### config.mk
export PLATFORM = asap7
export DESIGN_NAME = pipeline_hazard_ctrl
export DESIGN_NICKNAME = d
export VERILOG_FILES = /design/src/rtl/pipeline_hazard_ctrl.sv
export SDC_FILE = /design/constraint.sdc
export NUM_CORES = 1
export LEC_CHECK = 0
export ABC_AREA = 1
export BUFFER_PORTS_ARGS = -buffer_cell BUFx2_ASAP7_75t_R
export CELL_PAD_IN_SITES_DETAIL_PLACEMENT = 0
export CELL_PAD_IN_SITES_GLOBAL_PLACEMENT = 2
export CORE_UTILIZATION = 34
export CORNER = TC
export CTS_BUF_LIST = BUFx16f_ASAP7_75t_R
export CTS_CLUSTER_DIAMETER = 50
export DETAILED_ROUTE_END_ITERATION = 7
export PLACE_DENSITY_LB_ADDON = 0.1
export REMOVE_ABC_BUFFERS = 1
export SETUP_SLACK_MARGIN = 40.0
export SLEW_MARGIN = 20
export SYNTH_ARGS = -nofsm -noshare
export SYNTH_HDL_FRONTEND = slang
export SYNTH_SLANG_ARGS = --single-unit
### constraint.sdc
# times in ps, capacitances in fF
create_clock -name clk -period 300 [get_ports clk]
set_clock_uncertainty 10 [all_clocks]
set_input_delay 60 -clock clk [delete_from_list [all_inputs] [get_ports clk]]
set_output_delay 60 -clock clk [all_outputs]
set_load 1 [all_outputs]
### src/rtl/pipeline_hazard_ctrl.sv
// Data-hazard controller for a short in-order pipeline: tracks in-flight writers,
// selects forwarding sources, and inserts a one-cycle bubble on load-use or flag-ordering hazards.
module pipeline_hazard_ctrl #(
    parameter int AW     = 5,
    parameter int STAGES = 3,
    parameter int ZREG   = 31,
    parameter int CW     = 32,
    localparam int SW    = $clog2(STAGES + 1)
) (
    input  logic              clk,
    input  logic              reset,
    input  logic              id_valid,
    input  logic [AW-1:0]     id_rn,
    input  logic [AW-1:0]     id_rm,
    input  logic              id_use_rn,
    input  logic              id_use_rm,
    input  logic [AW-1:0]     id_rd,
    input  logic              id_reg_write,
    input  logic              id_is_load,
    input  logic              id_sets_flags,
    input  logic              id_uses_flags,
    input  logic              br_taken,
    output logic [SW-1:0]     fwd_a,
    output logic [SW-1:0]     fwd_b,
    output logic              fwd_flag,
    output logic              stall,
    output logic              issue,
    output logic              flush_if,
    output logic [STAGES-1:0] stage_valid,
    output logic [CW-1:0]     stall_count
);

    typedef struct packed {
        logic [AW-1:0] rd;
        logic          regWrite;
        logic          isLoad;
        logic          setsFlags;
    } entry_t;

    logic [STAGES:1] entValid;
    entry_t          entData [1:STAGES];
    logic [STAGES:1] matchA;
    logic [STAGES:1] matchB;
    logic            olderSetter;
    logic            loadUse;
    logic            flagHazard;

    function automatic logic [CW-1:0] satInc(input logic [CW-1:0] v);
        return (&v) ? v : v + 1'b1;
    endfunction

    function automatic logic srcMatch(input logic v, input entry_t e,
                                      input logic [AW-1:0] src, input logic useSrc);
        return v && e.regWrite && (e.rd == src) && (src != AW'(ZREG)) && useSrc;
    endfunction

    always_comb begin
        matchA      = '0;
        matchB      = '0;
        olderSetter = 1'b0;
        for (int k = 1; k <= STAGES; k++) begin
            matchA[k] = srcMatch(entValid[k], entData[k], id_rn, id_use_rn);
            matchB[k] = srcMatch(entValid[k], entData[k], id_rm, id_use_rm);
            if (k >= 2) begin
                olderSetter = olderSetter | (entValid[k] & entData[k].setsFlags);
            end
        end
    end

    // A load in entry 1 has no data yet: consumers of it, or flag readers that would
    // otherwise see stale flags past it, wait one cycle.
    assign loadUse    = id_valid & entValid[1] & entData[1].isLoad & (matchA[1] | matchB[1]);
    assign flagHazard = id_valid & id_uses_flags & entValid[1] & entData[1].isLoad & olderSetter;
    assign stall      = loadUse | flagHazard;
    assign issue      = id_valid & ~stall;
    assign flush_if   = reset & br_taken & issue;
    assign fwd_flag   = id_uses_flags & entValid[1] & entData[1].setsFlags;
    assign stage_valid = entValid;

    // Scan oldest to youngest so the youngest producer overrides.
    always_comb begin
        fwd_a = '0;
        fwd_b = '0;
        for (int k = STAGES; k >= 1; k--) begin
            if (matchA[k] && !(k == 1 && entData[1].isLoad)) begin
                fwd_a = SW'(k);
            end
            if (matchB[k] && !(k == 1 && entData[1].isLoad)) begin
                fwd_b = SW'(k);
            end
        end
    end

    // Stage boundary: scoreboard valid bits and stall counter
    always_ff @(posedge clk or negedge reset) begin
        if (!reset) begin
            entValid    <= '0;
            stall_count <= '0;
        end else begin
            entValid <= {entValid[STAGES-1:1], issue};
            if (stall) begin
                stall_count <= satInc(stall_count);
            end
        end
    end

    // Stage boundary: scoreboard payload, qualified by entValid
    always_ff @(posedge clk) begin
        entData[1] <= '{rd: id_rd, regWrite: id_reg_write, isLoad: id_is_load,
                        setsFlags: id_sets_flags};
        for (int k = 2; k <= STAGES; k++) begin
            entData[k] <= entData[k-1];
        end
    end

endmodule

# After elaboration in Yosys (flattened, before gate mapping)
# Memories as Yosys holds them, arrays and structs flattened.
# Index checks and enable logic that the tools add are counted.
dict set report op_classes {
  n_eq_ne 8
  reduce_logical 26
  muxes 6
  bitwise_logic 19
  addsub 1
}
# operator n
set ops {}
lappend ops {{$add 32x1->32 const B} 1}
lappend ops {{$reduce_and 32->1} 1}
lappend ops {{$eq 5x5->1} 6}
lappend ops {{$logic_and 1x1->1} 23}
lappend ops {{$and 1x1->1} 14}
lappend ops {{$mux 2} 6}
lappend ops {{$ne 5x5->1 const B} 2}
lappend ops {{$or 1x1->1} 3}
lappend ops {{$not 1->1} 2}
lappend ops {{$reduce_and 2->1} 1}
lappend ops {{$logic_not 1->1} 1}
dict set report totals {
  ramBits 24
  output_inout_bits 43
  reg_bits 35
  mem_count 1
  word_cells 63
}
# name words width read_ports rd_ports_with_merged_regs wr line_no
set mem_list {}
lappend mem_list {entData 3 8 3 0 3 41} ;# entry_t entData [1:STAGES];

# Logic depth before layout (Yosys ltp)
dict set report logic_depth {
  word_depth 10
  ltp_mapped 10
  depth_no_buf 9
}

# Least setup slack after synthesis
# Ideal clock, no wire load.
dict set report synth_timing {
  path_type {flip-flop to flip-flop}
  startpoint {reg stall_count[3]}
  endpoint {reg stall_count[11]}
  stages_incl_launch_ff 10
  setup_ps 23.6
  arrival_time_ps 308.8
  period_less_slack_ps 342.5
  path_slack_ps -42.5
  path_cell_list {DFFASRHQNx1 -> NOR2x2 -> NAND3x2 -> NOR2x2 -> NAND3x2 -> NOR3x2 -> INVx4 -> NAND2x2 -> BUFx4f -> OAI21x1}
}
dict set report synth_via {
  elab_chain_cells 3
}
# element line_no
set synth_lines {}
lappend synth_lines {{start: declaration} 30} ;# output logic [CW-1:0] stall_count
lappend synth_lines {{start signal: assignment} 102} ;# stall_count <= satInc(stall_count);
lappend synth_lines {{parallel branches: the longest is 3 deep, another holds $add 32x1->32} --}
# Several ways; the timed one is not identified.
# A chain may end at the register's enable or synchronous reset.

==> impl_metrics.env <==
export IMPL_layout_nets=599
export IMPL_slew_limit_headroom=0.654
export IMPL_maxCapViolCount=0
export IMPL_yosys_warnings=2
export IMPL_holdCritPathClass="input port to flip-flop"
export IMPL_rr_worst_depth=12
export IMPL_fin_area_sq_um=75.1
export IMPL_drtIter0Drc=52
export IMPL_period_needed_ps=345
export IMPL_initial_core_util=0.349
export IMPL_tightestPinTransition_ps=111
export IMPL_antenna_cells=0
export IMPL_netSwitchingFraction=0.314
export IMPL_pwr_share_comb=0.279
export IMPL_worst_skew_pair_late_latency_ps=48
export IMPL_clkTransAtPathRegs_ps=11
export IMPL_area_growth_pct=37.1
export IMPL_grt_pass1_wl_microns=1880
export IMPL_place_gp_congestion=0.557
export IMPL_cts_tree="done"
export IMPL_critPathMaxFanout=3
export IMPL_critical_path_top_delay_family="flip-flops"
export IMPL_end_kind="output port"
export IMPL_ir_worst_vdd_uv=3710
export IMPL_drc=0
export IMPL_drive_above_1_share=0.415
export IMPL_first_pass_iters=4
export IMPL_slowest_stage="DFFHQNx1"
export IMPL_yosysSeqAreaShare=0.360
export IMPL_cp_cell_sequence="XOR2x2, AND3x1, NAND2x1, NOR2x2, INVx2, AOI21x1, BUFx3, BUFx3"
export IMPL_clock_power_share=0.431
export IMPL_synth_area_per_cell_sq_um=0.136
export IMPL_die_area_sq_um=216
export IMPL_period_share=1.15
export IMPL_cp_slowest_stage_delay_ps=62
export IMPL_crit_end="stall"
export IMPL_rsz0062_at_grt="true"
export IMPL_cts_buffer_depth=2
export IMPL_clockRootBuffer="BUFx16f"
export IMPL_cp_depth=8
export IMPL_ctsHoldBuffers=0
export IMPL_rr_endpoint="stall_count[28]"
export IMPL_grt_start_max_net_pins=36
export IMPL_hold_slack_ps=4.90
export IMPL_power_leakage_nw=68.5
export IMPL_synth_cells=403
export IMPL_p_seq_frac=0.290
export IMPL_synth_xor_area_frac=0.129
export IMPL_wl_per_cell_microns=1.84
export IMPL_synthAdderAreaFrac=0
export IMPL_placed_area_sq_um=67.8
export IMPL_cts_made_buffers=9
export IMPL_synthesis_area_sq_um=54.7
export IMPL_die_x_microns=14.7
export IMPL_htree_levels=3
export IMPL_grt_ovfl_total=0
export IMPL_netSwitchingPower_mw=0.235
export IMPL_cp_common_cell="BUFx3"
export IMPL_crit_arrival_ps=275
export IMPL_num_vias=3985
export IMPL_yosys_area_share_simple=0.259
export IMPL_worstPathBufferInverterCount=3
export IMPL_r2r_slack_ps=-27
export IMPL_die_h_microns=14.7
export IMPL_finalWirelength_microns=1230
export IMPL_grt_pass1_vias=3722
export IMPL_crit_path_start="entData[0][12]"
export IMPL_dpl_hpwl_microns=926
export IMPL_start_kind="flip-flop"
export IMPL_setup_violations=34
export IMPL_grt_use_total=0.0716
export IMPL_power_density_nw_per_um2=9980
export IMPL_clock_sinks=57
export IMPL_synth_compound_area_share=0.175
export IMPL_min_path_cells=1
export IMPL_rows=46
export IMPL_port_buffer_count=67
export IMPL_failed_checks="negative setup slack"
export IMPL_p_int_mw=0.514
export IMPL_ys_types=34
export IMPL_ios=68
export IMPL_vias_per_cell=5.94
export IMPL_ys_seq_elements=57
export IMPL_required_ps=230
export IMPL_crit_type="flip-flop to output port"
export IMPL_setup_ws_ps=-45.2
export IMPL_r2r_start="entData[0][12]"
export IMPL_synth_comb_area_leader="simple AND/OR/NAND/NOR gates"
export IMPL_finalHoldViolCount=0
export IMPL_outcome="finished with violations"
export IMPL_fmax_mhz=2900
export IMPL_ant_nets=0
export IMPL_core_area_sq_um=157
export IMPL_final_max_slew_viol_count=0
## how the worst min path moves through the flow
stage,from,end,slack (ps)
floorplan,reset,stage_valid[0],29
global placement,entData[0][8],entData[0][16],36
detailed placement,entData[0][8],entData[0][16],37
CTS,id_rd[2],entData[0][13],2
global route,id_rd[4],entData[0][15],3
finish,id_rd[4],entData[0][15],5
## metal layers
| layer | routed length (microns) | global-route usage | up-vias |
|---|---|---|---|
| M4 | 82 | 0.0210 | 41 |
| M5 | 36 | 0.0244 | 0 |
| M3 | 589 | 0.139 | 166 |
| M7 | 0 | 0 | - |
| M6 | 0 | 0 | 0 |
| M2 | 525 | 0.166 | 2204 |
| M1 | - | - | 1574 |
## synthesized netlist by cell type
| cell | n | area, sq um |
|---|---|---|
| BUFx3 | 1 | 0.0875 |
| XNOR2x2 | 11 | 1.76 |
| NAND3x2 | 2 | 0.583 |
| NOR3x1 | 14 | 2.25 |
| OAI22x1 | 2 | 0.292 |
| AO21x1 | 3 | 0.262 |
| NAND2x1 | 21 | 1.84 |
| AND4x1 | 7 | 0.714 |
| BUFx4f | 1 | 0.117 |
| AOI21x1 | 12 | 1.40 |
| AND5x1 | 1 | 0.117 |
| AND2x2 | 9 | 0.787 |
| TIEHIx1 | 1 | 0.0437 |
| AND3x1 | 15 | 1.31 |
| XOR2x2 | 33 | 5.29 |
| NOR3x2 | 1 | 0.292 |
| BUFx2 | 6 | 0.437 |
| DFFHQNx1 | 22 | 6.42 |
| BUFx6f | 1 | 0.146 |
| AOI22x1 | 3 | 0.437 |
| NOR2x1 | 50 | 4.37 |
| OR3x1 | 4 | 0.350 |
| OAI21x1 | 49 | 5.72 |
| INVx1 | 73 | 3.19 |
| NOR2x2 | 3 | 0.437 |
| DFFASRHQNx1 | 35 | 13.3 |
| INVx4 | 1 | 0.0875 |
| OA21x2 | 5 | 0.510 |
| OA22x2 | 4 | 0.583 |
| AO22x1 | 1 | 0.131 |
| INVx2 | 3 | 0.175 |
| NAND3x1 | 6 | 0.962 |
| NAND2x2 | 1 | 0.146 |
| OA211x2 | 2 | 0.233 |
## repair_timing
action	4_1_cts	5_1_grt
cloned	2	1
gates resized for setup	32	14
pin swaps	16	11
setup buffers	3	12
endpoints found under the setup margin	40	43
## layout by cell type, fill, tap and decap left out, types with 12 or more instances in the layout
cell type,instances
INVx1,68
BUFx2,60
BUFx3,59
NOR2x1,49
OAI21x1,49
DFFASRHQNx1,35
TIEHIx1,35
XOR2x2,33
DFFHQNx1,22
NAND2x1,21
AND3x1,15
INVx2,12
AOI21x1,12
## kinds of logic (layout without fill, tap and decap cells)
| logic type | count (synthesis) | after routing |
|---|---|---|
| other | 1 | 35 |
| AO/OA/AOI/OAI | 81 | 81 |
| XOR/XNOR | 44 | 44 |
| flip-flops | 57 | 57 |
| buffers and inverters | 86 | 228 |
| AND/OR/NAND/NOR | 134 | 134 |
## area by class of cell
cell class / instances / area, sq um
fillers: 884 / 81.9
multi-input cells: 259 / 31.9
flip-flops and latches: 57 / 19.7
repair buffers: 135 / 12.4
inverters: 77 / 3.59
clock buffers: 9 / 2.89
well taps: 92 / 2.68
tie cells: 35 / 1.53
clock inverters: 7 / 0.408
## sequential cells by signal (all words and copies together) (netlist names)
register / flops
entData: 22
stall_count: 32
stage_valid: 3
## per-stage QoR
stage	power [mW]	TNS (ps)	util	setup slack [ps]	cells
2_1_floorplan	0.340	-3945	-	-135	428
3_3_place_gp	0.402	-808	0.432	-26.9	637
3_5_place_dp	0.403	-864	0.432	-28.0	637
4_1_cts	0.739	-574	0.468	-49.7	658
5_1_grt	0.774	-1265	0.478	-55.7	671
6_report	0.749	-845	0.478	-45.2	671
## power groups by stage
| stage | Clock [mW] | Combinational [mW] | Sequential (mW) |
|---|---|---|---|
| after global routing | 0.336 | 0.219 | 0.218 |
| after detailed placement | 0 | 0.182 | 0.221 |
| after CTS | 0.327 | 0.195 | 0.218 |
| after floorplan | 0 | 0.115 | 0.225 |
| after global placement | 0 | 0.182 | 0.221 |
| final | 0.323 | 0.209 | 0.217 |
Note: power is estimated with default switching activity, not from simulation.
